==> src/rtl/eth_tx_arbiter.sv <==
// Frame-atomic round-robin arbiter: two 8-bit AXI-Stream requesters onto one MAC tx stream,
// with header capture and inter-frame gap. Define ETH_TX_ARB_TIMEOUT_EN for the stall watchdog.
module eth_tx_arbiter #(
  parameter int IFG_CYCLES     = 12,
  parameter int TIMEOUT_CYCLES = 1024
) (
  input  logic        sys_clk,
  input  logic        sys_rst_n,
  input  logic [7:0]  s0_axis_tdata,
  input  logic        s0_axis_tvalid,
  input  logic        s0_axis_tlast,
  input  logic        s0_axis_tuser,
  output logic        s0_axis_tready,
  input  logic [47:0] s0_dst_mac,
  input  logic [15:0] s0_eth_type,
  input  logic [7:0]  s1_axis_tdata,
  input  logic        s1_axis_tvalid,
  input  logic        s1_axis_tlast,
  input  logic        s1_axis_tuser,
  output logic        s1_axis_tready,
  input  logic [47:0] s1_dst_mac,
  input  logic [15:0] s1_eth_type,
  output logic [7:0]  m_axis_tdata,
  output logic        m_axis_tvalid,
  output logic        m_axis_tlast,
  output logic        m_axis_tuser,
  input  logic        m_axis_tready,
  output logic [47:0] dst_mac,
  output logic [15:0] eth_type,
  output logic [1:0]  grant,
  output logic        busy
);
  localparam int GW = (IFG_CYCLES > 1) ? $clog2(IFG_CYCLES) : 1;

`ifdef ETH_TX_ARB_TIMEOUT_EN
  typedef enum logic [1:0] {IDLE, XFER, GAP, DROP} state_e;
`else
  typedef enum logic [1:0] {IDLE, XFER, GAP} state_e;
`endif

  state_e          state_q;
  logic [1:0]      grant_q;
  logic            rr_q;
  logic            busy_q;
  logic [47:0]     mac_q;
  logic [15:0]     typ_q;
  logic [GW-1:0]   gap_q;

  // View of whichever requester currently owns the stream
  logic       sel;
  logic [7:0] src_data;
  logic       src_valid, src_last, src_user;
  logic       src_rdy;
  logic       pick;
  logic       flush;
  logic       frame_end;

  assign sel       = grant_q[1];
  assign src_data  = sel ? s1_axis_tdata  : s0_axis_tdata;
  assign src_valid = sel ? s1_axis_tvalid : s0_axis_tvalid;
  assign src_last  = sel ? s1_axis_tlast  : s0_axis_tlast;
  assign src_user  = sel ? s1_axis_tuser  : s0_axis_tuser;

  // rr_q names the requester that wins a tie
  assign pick = (s0_axis_tvalid & s1_axis_tvalid) ? rr_q : s1_axis_tvalid;

`ifdef ETH_TX_ARB_TIMEOUT_EN
  localparam int TW = (TIMEOUT_CYCLES > 1) ? $clog2(TIMEOUT_CYCLES) : 1;
  logic [TW-1:0] stall_q;
  logic          flush_q;
  assign flush = flush_q;

  // flush_q: the source starved the MAC too long, emit a forced tlast beat
  always_ff @(posedge sys_clk or negedge sys_rst_n) begin
    if (!sys_rst_n) begin
      stall_q <= '0;
      flush_q <= 1'b0;
    end else if (state_q != XFER) begin
      stall_q <= '0;
      flush_q <= 1'b0;
    end else if (!flush_q) begin
      if (src_valid) begin
        stall_q <= '0;
      end else if (stall_q == TW'(TIMEOUT_CYCLES - 1)) begin
        stall_q <= '0;
        flush_q <= 1'b1;
      end else begin
        stall_q <= stall_q + 1'b1;
      end
    end
  end
`else
  assign flush = 1'b0;
`endif

  always_comb begin
    m_axis_tdata  = '0;
    m_axis_tvalid = 1'b0;
    m_axis_tlast  = 1'b0;
    m_axis_tuser  = 1'b0;
    src_rdy       = 1'b0;
    frame_end     = 1'b0;
    if (state_q == XFER) begin
      if (flush) begin
        m_axis_tvalid = 1'b1;
        m_axis_tlast  = 1'b1;
        m_axis_tuser  = 1'b1;
      end else begin
        m_axis_tdata  = src_data;
        m_axis_tvalid = src_valid;
        m_axis_tlast  = src_last;
        m_axis_tuser  = src_user;
        src_rdy       = m_axis_tready;
        frame_end     = src_valid & src_last & m_axis_tready;
      end
    end
`ifdef ETH_TX_ARB_TIMEOUT_EN
    else if (state_q == DROP) begin
      src_rdy   = 1'b1;
      frame_end = src_valid & src_last;
    end
`endif
  end

  assign s0_axis_tready = grant_q[0] & src_rdy;
  assign s1_axis_tready = grant_q[1] & src_rdy;

  always_ff @(posedge sys_clk or negedge sys_rst_n) begin
    if (!sys_rst_n) begin
      state_q <= IDLE;
      grant_q <= 2'b00;
      rr_q    <= 1'b0;
      busy_q  <= 1'b0;
      mac_q   <= '0;
      typ_q   <= '0;
      gap_q   <= '0;
    end else begin
      case (state_q)
        IDLE: begin
          if (s0_axis_tvalid | s1_axis_tvalid) begin
            grant_q <= pick ? 2'b10 : 2'b01;
            mac_q   <= pick ? s1_dst_mac  : s0_dst_mac;
            typ_q   <= pick ? s1_eth_type : s0_eth_type;
            busy_q  <= 1'b1;
            state_q <= XFER;
          end
        end
`ifdef ETH_TX_ARB_TIMEOUT_EN
        XFER, DROP: begin
`else
        XFER: begin
`endif
          if (frame_end) begin
            grant_q <= 2'b00;
            rr_q    <= ~sel;
            if (IFG_CYCLES == 0) begin
              busy_q  <= 1'b0;
              state_q <= IDLE;
            end else begin
              gap_q   <= GW'(IFG_CYCLES - 1);
              state_q <= GAP;
            end
          end
`ifdef ETH_TX_ARB_TIMEOUT_EN
          else if (state_q == XFER && flush && m_axis_tready) begin
            state_q <= DROP;
          end
`endif
        end
        GAP: begin
          if (gap_q == '0) begin
            busy_q  <= 1'b0;
            state_q <= IDLE;
          end else begin
            gap_q <= gap_q - 1'b1;
          end
        end
        default: begin
          busy_q  <= 1'b0;
          state_q <= IDLE;
        end
      endcase
    end
  end

  assign grant    = grant_q;
  assign busy     = busy_q;
  assign dst_mac  = mac_q;
  assign eth_type = typ_q;

endmodule

==> config.mk <==
export PLATFORM = asap7
export DESIGN_NAME = eth_tx_arbiter
export DESIGN_NICKNAME = d
export VERILOG_FILES = /design/src/rtl/eth_tx_arbiter.sv
export SDC_FILE = /design/constraint.sdc
export NUM_CORES = 1
export LEC_CHECK = 0
export BUFFER_PORTS_ARGS = -buffer_cell BUFx2_ASAP7_75t_R
export CAP_MARGIN = 30
export CORE_UTILIZATION = 45
export CORNER = WC
export DETAILED_ROUTE_END_ITERATION = 7
export GPL_ROUTABILITY_DRIVEN = 0
export HOLD_SLACK_MARGIN = 3.0
export PLACE_DENSITY_LB_ADDON = 0.08
export SYNTH_ARGS = -nofsm -noshare
export SYNTH_HDL_FRONTEND = slang
export SYNTH_SLANG_ARGS = --single-unit
export TNS_END_PERCENT = 10
==> constraint.sdc <==
# times in ps, capacitances in fF
create_clock -name sys_clk -period 390 [get_ports sys_clk]
set_clock_uncertainty 15 [all_clocks]
set_input_delay 19.5 -clock sys_clk [delete_from_list [all_inputs] [get_ports sys_clk]]
set_output_delay 19.5 -clock sys_clk [all_outputs]
set_load 1 [all_outputs]
### Yosys cells after proc, flatten, opt, wreduce, memory -nomap -nowiden

Index checks and enable logic that the tools add are counted.
Widths: inputs -> output; s select.

* bits in registers: 74
* latch bits: 0
* bits in writable memories: 0
* bits in read-only memories: 0
* word-level logic and storage cells: 59
* memories kept: 0

* add/sub/neg operators: 1
* multiply operators: 0
* div/mod/pow operators: 0
* $lt $le $gt $ge: 0
* equal/unequal tests: 6
* shift-type cells: 0
* mux-type cells: 27
* bitwise logic cells: 8
* reduce and logical (&&, ||, !) cells: 10

Operators by type and width (number)
* $mux 48: 1
* $mux 16: 1
* $mux 8: 2
* $mux 2: 6
* $reduce_and 3->1: 4
* $mux 1: 11
* $mux 4: 2
* $ne 2x2->1 const B: 4
* $pmux 4 s2: 1
* $pmux 2 s3: 1
* $and 1x1->1: 5
* $logic_not 4->1: 1
* $pmux 2 s2: 1
* $reduce_and 2->1: 2
* $reduce_bool 2->1: 2
* $sub 4x1->4 const B: 1
* $pmux 1 s3: 1
* $eq 2x1->1 const B: 1
* $eq 2x2->1 const B: 1
* $logic_not 2->1: 1
* $not 1->1: 2
* $or 1x1->1: 1

### Logic depth before layout (Yosys ltp)

Gate-level depths: netlist (run 1).

* depth after elaboration: 6
* gate-level depth with buffers: 7
* depth with buffers taken out: 4

### Worst setup path before layout (run 1)

No wires, ideal clock.

* kind: reg-to-reg
* from: register grant_q[1] (netlist: grant[1])
* to: register gap_q[1]
* arrival time: 327.6 ps
* data required time: 342.6 ps
* path slack: 15.0 ps
* cell stages (with the launch flop): 7
* path buffers: 2
* clock period less this slack: 375.0 ps
* cell sequence: DFFASRHQNx1 > INVx1 > AO32x1 > AO21x1 > BUFx6f > OA211x2 > BUFx6f

* cells in the longest elaborated chain, start to end: 6

RTL lines
* start: declaration: RTL line 42 `logic [1:0] grant_q;`
* start signal: assignment: RTL line 141 `grant_q <= pick ? 2'b10 : 2'b01;`
* $mux 1, on equally long branches: RTL line 60, 61
* $and 1x1->1 * (2 in series): RTL line 114 `frame_end = src_valid & src_last & m_axis_tready;`
* $mux 1 *: RTL line 103 `if (state_q == XFER) begin`
* $ne 2x2->1 (no source line) *
* $reduce_and 3->1 (no source line) *
* end signal: assignment: RTL line 160 `gap_q <= GW'(IFG_CYCLES - 1);`
* end signal: assignment: RTL line 175 `gap_q <= gap_q - 1'b1;`
* end: declaration: RTL line 47 `logic [GW-1:0] gap_q;`

Every way passes the cells marked *; elsewhere a longest branch is shown, timed or not.
A chain may end at the register's enable or synchronous reset.

### Worst setup path in the final report (run 1)

* from: register grant_q[1] (netlist: grant[1])
* to: output port m_axis_tuser

* cells in the longest elaborated chain, start to end: 2

RTL lines
* $mux 1: RTL line 62 `assign src_user = sel ? s1_axis_tuser : s0_axis_tuser;`
* $mux 1: RTL line 103
* end: declaration: RTL line 26 `output logic m_axis_tuser,`

No other way between the ends.

==> results of run 1 <==
timing repair:
action	4_1_cts	5_1_grt
setup buffers	1	1
pin swaps	0	1
hold buffers	182	86
resized for setup	13	4
endpoints found under the hold margin	105	45
setup endpoints to repair	13	17
gates cloned	0	0
logic make-up (layout without fill, tap and decap cells):
kind of cell / after synthesis / after routing / synth area share, %
flip-flops: 74 / 74 / 39.27
other: 1 / 74 / 0.06122
AO/OA/AOI/OAI: 90 / 90 / 23.27
buffers and inverters: 106 / 610 / 8.714
AND/OR/NAND/NOR: 232 / 232 / 28.69
synth_stat cells:
| cell | n |
|---|---|
| AND2x2 | 155 |
| AND2x4 | 1 |
| AND3x1 | 2 |
| AND4x1 | 3 |
| AO21x1 | 15 |
| AO22x1 | 2 |
| AO32x1 | 1 |
| AOI21x1 | 2 |
| BUFx2 | 19 |
| BUFx3 | 8 |
| BUFx4f | 1 |
| BUFx6f | 6 |
| DFFASRHQNx1 | 74 |
| INVx1 | 72 |
| NAND2x1 | 66 |
| NOR2x1 | 1 |
| NOR3x1 | 1 |
| OA211x2 | 1 |
| OA21x2 | 2 |
| OA22x2 | 1 |
| OA31x2 | 64 |
| OAI21x1 | 2 |
| OR3x1 | 1 |
| OR4x1 | 2 |
| TIEHIx1 | 1 |
power groups by stage:
stage / registers [mW] / clock network [mW] / logic, mW
finish: 0.385 / 0.102 / 0.662
floorplan: 0.378 / 0 / 0.444
global route: 0.390 / 0.110 / 0.694
global placement: 0.387 / 0 / 0.596
detailed placement: 0.386 / 0 / 0.604
CTS: 0.383 / 0.104 / 0.646
cell usage in the layout, fill, tap and decap left out, types with 9 or more instances in the layout:
cell,count
AND2x2,154
BUFx6f,10
DFFASRHQNx1,74
NAND2x1,66
BUFx2,502
BUFx4,9
INVx1,72
TIEHIx1,74
AO21x1,14
BUFx3,13
OA31x2,64
registers in the layout (all words and copies together), names as in the netlist:
signal,cells
gap_q,4
dst_mac,48
grant,2
state_q,2
eth_type,16
busy,1
rr_q,1
layer usage:
layer / routed length [microns] / vias to the layer above / GRT usage (%)
M2: 656 / 3563 / 21.54
M3: 979 / 473 / 21.73
M5: 150 / 0 / 5.729
M4: 181 / 156 / 3.290
M7: 0 / - / 0
M6: 0 / 0 / 0
M1: - / 2651 / -
layout make-up:
class	instances	area [sq um]
fill	778	40.63
timing repair buffer	524	39.25
multi-input combinational	322	37.21
sequential	74	28.05
tie	74	3.237
inverter	72	3.149
tap	92	2.683
clock buffer	14	1.385
worst reg2reg max path, stage by stage, from the launching register on:
cell and delay (ps):
DFFASRHQNx1 109, BUFx2 43, AND2x4 29, AO32x1 60
BUFx2 40, AO21x1 39, OA211x2 53
worst max path at each step:
stage	to	slack, ps	depth (start not counted)
final	m_axis_tuser	-13	5
after global routing	m_axis_tuser	-26	5
after CTS	m_axis_tuser	-19	5
after detailed placement	eth_type[3]	27	6
after global placement	dst_mac[17]	33	4
after floorplan	gap_q[1]	15	6
stage by stage:
stage	instances	hold slack, ps	area (sq um)	util [%]	setup slack (ps)
global route	1172	8.706	115.0	73.88	-26.35
CTS	1085	-27.18	108.5	69.71	-18.50
finish	1172	10.71	115.0	73.88	-12.69
detailed placement	888	37.98	93.49	60.08	26.69
global placement	888	37.78	93.49	60.08	33.45
floorplan	576	-23.75	74.64	-	14.98
==> flow_summary.json, run 1 <==
{
  "status": "finished with violations",
  "violations": "setup timing",
  "p_comb_share_pct": 57.6,
  "clkPwrFrac_pct": 8.9,
  "tritoncts": "done",
  "drv_cap": 0,
  "tns_ps": -106.9,
  "startpoint_type": "flop",
  "slew_viol_final": 0,
  "via_count": 6843,
  "min_from": "s1_axis_tlast",
  "cpMostUsedCell": "AND2x2",
  "netlist.area_leader.share_pct": 39.27,
  "crit_required_ps": 356,
  "synth.largest_area_cell": "DFFASRHQNx1",
  "r2r_end": "gap_q[1]",
  "ys_ff_latch": 74,
  "wire_per_inst_microns": 1.678,
  "core_area_sq_um": 155.6,
  "worstSetupEndpointType": "primary output",
  "worst_ir_drop_vdd_uv": 2799,
  "track_usage_pct": 10.67,
  "initial_core_util_pct": 45.91,
  "critical_path_class": "flop to primary output",
  "first_global_vias": 6545,
  "max_freq_mhz": 2483,
  "viasPerCell": 5.839,
  "fin_crit_ps": 402.7,
  "switching_share_pct": 34.41,
  "cp_slowest_stage_delay_ps": 109,
  "grt_max_degree": 49,
  "worstHoldEndpoint": "rr_q",
  "drc": 0,
  "grt_pass1_wl_microns": 2925,
  "yosysUniqueCellTypes": 25,
  "avgSynthCellArea_sq_um": 0.1420,
  "holdCritPathClass": "input pin to flop",
  "worstPathCellList": "BUFx6f, AND2x2, AO21x1, AND2x2, BUFx3",
  "cts_buffers": 9,
  "worstMarginPinSlew_ps": 239.3,
  "grt.overflow.total": 0,
  "leakagePower_nw": 1166,
  "antennaDiodeCount": 0,
  "dieHeight_microns": 14.60,
  "drt-initial-drc-count": 65,
  "die_x_microns": 14.60,
  "rr_worst_depth": 6,
  "crit_fanout": 10,
  "crit_path_top_delay_cell": "DFFASRHQNx1",
  "seq_area_frac_synth_pct": 39.27,
  "drt-pass1-iter-count": 3,
  "rsz0062_at_grt": "yes",
  "hold_depth": 4,
  "cts_buffer_depth": 2,
  "hpwl_microns": 1333,
  "report.final.setup_viol": 12,
  "antenna_left": 0,
  "ff2ff_setup_slack_ps": -0.4,
  "startpoint": "grant[1]",
  "reg2reg_from": "grant[1]",
  "clockRootBuffer": "BUFx4",
  "hold_violations": 0,
  "syn-instance-count": 503,
  "dieArea_sq_um": 213.2,
  "ys_warn_count": 1,
  "synth.cell_area_sq_um": 71.44,
  "rows": 46,
  "path_clk_slew_ps": 33,
  "clk_latency_ps": 90,
  "cts.sink_count": 74,
  "power.density_mw_per_mm2": 9993,
  "finalPower_mw": 1.149,
  "slew_headroom_pct": 25.22,
  "fin_nets": 1230,
  "area_delta_synth_final_pct": 60.92,
  "drive_gt1_share_pct": 70.74,
  "fin_crit_sh_pct": 103.3,
  "seqPwrFrac_pct": 33.5,
  "critPathTopFamily": "flip-flops",
  "htreeDepth": 3,
  "layout_setup_ws_ps": -12.69,
  "p_int_mw": 0.7523,
  "wl_microns": 1967,
  "p_sw_mw": 0.3953,
  "cp.arrival_ps": 368,
  "ios": 233,
  "path_buf_inv": 2,
  "synthTopCellsByArea": "DFFASRHQNx1 (39%), OA31x2 (20%), AND2x2 (19%)",
  "portBuffers": 232
}
(Power assumes the default switching activity.)
==> inputs of run 2 (changes only) <==
- GPL_TIMING_DRIVEN: unset -> 0
==> flow_summary.json, run 2 (same netlist as run 1, synthesis figures left out) <==
{
  "ios": 233,
  "final.fill_count": 742,
  "cts_buffer_depth": 2,
  "cts.sink_count": 74,
  "rsz0062_at_grt": "yes",
  "area_delta_synth_final_pct": 64.47,
  "drt-pass1-iter-count": 4,
  "p_int_mw": 0.7705,
  "ff2ff_setup_slack_ps": -29,
  "track_usage_pct": 11.42,
  "grt_max_degree": 36,
  "clkPwrFrac_pct": 9.6,
  "status": "finished with violations",
  "leakagePower_nw": 1216,
  "tritoncts": "done",
  "worstMarginPinSlew_ps": 111.4,
  "path_clk_slew_ps": 34,
  "initial_core_util_pct": 45.91,
  "crit_required_ps": 468,
  "via_count": 6879,
  "layout_setup_ws_ps": -28.59,
  "first_global_vias": 6782,
  "cp.arrival_ps": 496,
  "clockRootBuffer": "BUFx4",
  "fin_crit_ps": 418.6,
  "layout_commonest_cell": "BUFx2",
  "antenna_left": 0,
  "power.density_mw_per_mm2": 10080,
  "hpwl_microns": 1412,
  "drc": 0,
  "antennaDiodeCount": 0,
  "p_comb_share_pct": 58.0,
  "slew_viol_final": 0,
  "slew_headroom_pct": 65.20,
  "clk_latency_ps": 91,
  "finalPower_mw": 1.184,
  "m3_length_microns": 1063,
  "top_usage_layer": "M3",
  "fin_nets": 1250,
  "wl_m2_microns": 656,
  "htreeDepth": 3,
  "hold_violations": 0,
  "viasPerCell": 5.766,
  "largest_reg_flops": 48,
  "holdCritPathClass": "input pin to flop",
  "report.final.setup_viol": 50,
  "globalRoutem2Util_pct": 21.88,
  "cts_buffers": 9,
  "wire_per_inst_microns": 1.747,
  "max_freq_mhz": 2389,
  "worstSetupEndpointType": "flop",
  "violations": "setup timing",
  "final_cell_mix": "BUFx2 (512), AND2x2 (153), DFFASRHQNx1 (74), TIEHIx1 (74), INVx1 (70)",
  "m4_length_microns": 198,
  "crit_fanout": 4,
  "dieHeight_microns": 14.60,
  "seqPwrFrac_pct": 32.4,
  "grt.overflow.total": 0,
  "critical_path_class": "flop to flop",
  "drv_cap": 0,
  "wl_microns": 2084,
  "die_x_microns": 14.60,
  "m3_usage_pct": 23.93,
  "switching_share_pct": 34.84,
  "drive_gt1_share_pct": 71.39,
  "worst_ir_drop_vdd_uv": 3168,
  "dieArea_sq_um": 213.2,
  "grt_pass1_wl_microns": 3108,
  "drt-initial-drc-count": 125,
  "tns_ps": -556.5,
  "gr-usage-m4_pct": 3.720,
  "p_sw_mw": 0.4125,
  "startpoint_type": "flop",
  "rows": 46,
  "fin_crit_sh_pct": 107.3,
  "portBuffers": 232,
  "core_area_sq_um": 155.6
}
-- run 2: changes by cell type in the layout (fill, tap and decap cells not counted), moves of 3 or more --
cell / delta
BUFx2: +10
INVx3: +3
BUFx4f: +3
BUFx5: -3
-- run 2: routing by layer --
metal / part of all wire, % / up-vias
M1: - / 2692
M2: 31 / 3555
M3: 51 / 462
M4: 9.5 / 170
M5: 8.0 / 0
M6: 0 / 0
M7: 0 / -
-- run 2: path summary, 6_finish.rpt --
kind	cells after the start	to	start
setup reg to reg	7	gap_q[1]	grant[1]
max in group asynchronous	6	dst_mac[40]	sys_rst_n
hold reg to reg	1	gap_q[3]	gap_q[3]
hold / removal	4	rr_q	s1_axis_tlast
min in group asynchronous	5	dst_mac[11]	sys_rst_n
setup / recovery	7	gap_q[1]	grant[1]
-- run 2: cell type report --
class / instances / area, sq um / share of cell area [%]
well taps: 92 / 2.683 / 2.283
flip-flops and latches: 74 / 28.05 / 23.87
repair buffers: 510 / 37.85 / 32.21
clock inverters: 4 / 0.3062 / 0.2606
multi-input cells: 322 / 37.35 / 31.79
inverters: 72 / 3.178 / 2.705
plain buffers: 34 / 3.543 / 3.015
clock buffers: 11 / 1.298 / 1.104
tie cells: 74 / 3.237 / 2.755
-- run 2: through the flow --
stage | utilization, % | setup WS [ps] | hold slack, ps | instance area (sq um) | std cells
after detailed placement | 60.99 | -7.166 | 17.32 | 94.90 | 902
after CTS | 71.36 | -27.18 | -30.46 | 111.0 | 1109
final | 75.52 | -28.59 | 11.29 | 117.5 | 1193
after floorplan | - | 14.98 | -23.75 | 74.64 | 576
after global placement | 60.56 | -7.072 | 49.41 | 94.23 | 900
after global routing | 75.52 | -41.84 | 7.408 | 117.5 | 1193
-- run 2: power by group through the flow --
stage	logic (mW)	registers (mW)	clock network, mW
floorplan	0.444	0.378	0
finish	0.687	0.384	0.113
detailed placement	0.619	0.386	0
global placement	0.611	0.386	0
global route	0.721	0.390	0.121
CTS	0.666	0.383	0.115
-- run 2: worst max-delay path, stage by stage, from the launching register on --
cell         delay, ps
DFFASRHQNx1        118
BUFx2               46
AND2x4              29
AO32x1              60
AO21x1              46
BUFx6f              29
OA211x2             49
BUFx6f              27
-- run 2: timing repair --
| item | 4_1_cts | 5_1_grt |
|---|---|---|
| gates cloned | 0 | 1 |
| setup buffers | 6 | 3 |
| hold buffers | 186 | 80 |
| endpoints found under the hold margin | 142 | 40 |
| gates resized for setup | 24 | 9 |
| pin swaps | 1 | 11 |
| endpoints found under the setup margin | 79 | 81 |
==> inputs of run 3 (changes only) <==
==> constraint.sdc (replaced) <==
# times in ps, capacitances in fF
create_clock -name sys_clk -period 390 [get_ports sys_clk]
set_clock_uncertainty 15 [all_clocks]
set_input_delay 78 -clock sys_clk [delete_from_list [all_inputs] [get_ports sys_clk]]
set_output_delay 78 -clock sys_clk [all_outputs]
set_load 1 [all_outputs]
==> flow_summary.json, run 3 (same netlist as run 1, synthesis figures left out) <==
{
  "status": "finished with violations",
  "violations": "setup timing",
  "grt_max_degree": 36,
  "drive_gt1_share_pct": 62.28,
  "final_cell_mix": "BUFx2 (246), AND2x2 (153), DFFASRHQNx1 (74), TIEHIx1 (74), INVx1 (70)",
  "crit_fanout": 5,
  "grt.overflow.total": 0,
  "power.density_mw_per_mm2": 11580,
  "cts_buffer_depth": 2,
  "clk_latency_ps": 91,
  "largest_reg_flops": 48,
  "startpoint_type": "flop",
  "max_freq_mhz": 2118,
  "fin_nets": 984,
  "drv_cap": 0,
  "tritoncts": "done",
  "slew_viol_final": 0,
  "path_clk_slew_ps": 38,
  "wire_per_inst_microns": 1.880,
  "first_global_vias": 5777,
  "hpwl_microns": 1412,
  "critical_path_class": "flop to primary output",
  "area_delta_synth_final_pct": 37.31,
  "drc": 0,
  "ios": 233,
  "crit_required_ps": 297,
  "worst_ir_drop_vdd_uv": 3008,
  "report.final.setup_viol": 81,
  "layout_setup_ws_ps": -82.24,
  "dieArea_sq_um": 213.2,
  "finalPower_mw": 1.136,
  "core_area_sq_um": 155.6,
  "portBuffers": 232,
  "dieHeight_microns": 14.60,
  "track_usage_pct": 10.23,
  "die_x_microns": 14.60,
  "grt_pass1_wl_microns": 2762,
  "rsz0062_at_grt": "yes",
  "fin_crit_sh_pct": 121.1,
  "holdCritPathClass": "input pin to asynchronous set/reset pin",
  "wl_microns": 1743,
  "cts.sink_count": 74,
  "drt-initial-drc-count": 91,
  "via_count": 5540,
  "initial_core_util_pct": 45.91,
  "antenna_left": 0,
  "cp.arrival_ps": 379,
  "layout_commonest_cell": "BUFx2",
  "slew_headroom_pct": 70.87,
  "hold_violations": 0,
  "worstSetupEndpointType": "primary output",
  "cts_buffers": 9,
  "m3_length_microns": 798,
  "highest_layer": "M5",
  "hold_slack_ps": 19.75,
  "fin_util_pct": 63.04,
  "wl_m2_microns": 566,
  "fin_crit_ps": 472.2,
  "leakagePower_nw": 965.6,
  "multi_input_area_sq_um": 37.25,
  "clockRootBuffer": "BUFx4",
  "ff_latch_area_sq_um": 28.05,
  "m4_length_microns": 188,
  "worstMarginPinSlew_ps": 93.23,
  "viasPerCell": 5.976,
  "final.fill_count": 879,
  "drt-pass1-iter-count": 4,
  "htreeDepth": 3,
  "antennaDiodeCount": 0,
  "rows": 46
}
-- run 3: cell count changes in the layout (fill, tap and decap cells not counted), sizes merged --
cell / before / now
BUF: 555 / 289
-- run 3: report_power, final --
part           switching [mW]  total (mW)  internal [mW]  leakage (nW)
sequential             0.0655       0.383          0.317           194
combinational           0.266       0.641          0.373           744
clock                  0.0616       0.113         0.0511          27.0
total                   0.393        1.14          0.741           966
-- run 3: per-stage QoR --
| stage | TNS (ps) | instances | worst slack (ps) | instance area, sq um |
|---|---|---|---|---|
| 5_1_grt | -3971 | 927 | -99.83 | 98.09 |
| 3_3_place_gp | -959.3 | 900 | -20.48 | 94.23 |
| 3_5_place_dp | -1154 | 902 | -24.78 | 94.90 |
| 4_1_cts | -2824 | 925 | -85.59 | 97.80 |
| 6_report | -2741 | 927 | -82.24 | 98.09 |
| 2_1_floorplan | 0 | 576 | 14.98 | 74.64 |
-- run 3: routing by layer --
| layer | up-vias | track usage [%] |
|---|---|---|
| M7 | - | 0 |
| M4 | 166 | 4.113 |
| M6 | 0 | 0 |
| M5 | 0 | 6.742 |
| M2 | 2854 | 20.01 |
| M3 | 360 | 19.68 |
| M1 | 2160 | - |
-- run 3: worst max-delay path: stages (launching register included) --
cell         delay, ps
DFFASRHQNx1        118
BUFx3               49
AND2x2              33
AO21x1              32
AND2x2              29
BUFx3               27
-- run 3: final timing paths --
check                                   start               to  slack, ps  depth (start not counted)
worst max-delay path                 grant[1]  m_axis_tdata[7]        -82                          5
worst min-delay path                sys_rst_n      dst_mac[14]         20                          3
worst max register to register     state_q[1]      dst_mac[34]        -33                          8
worst min register to register       gap_q[3]         gap_q[3]         70                          1
max in group asynchronous           sys_rst_n      eth_type[7]        292                          3
min in group sys_clk            s1_dst_mac[7]       dst_mac[7]         29                          3
-- run 3: cell type report --
class,instances,area share [%]
clock buffer,11,1.323
buffer,34,3.686
sequential,74,28.60
tie,74,3.300
multi-input combinational,322,37.98
inverter,72,3.240
clock inverter,4,0.3121
timing repair buffer,244,18.83
tap,92,2.735
-- run 3: timing repair --
action | 4_1_cts | 5_1_grt
hold endpoints to repair | 10 | 1
cloned | 0 | 1
gates resized for setup | 31 | 4
setup buffers | 6 | 0
pin swaps | 1 | 9
hold buffers | 2 | 1
endpoints found under the setup margin | 79 | 81
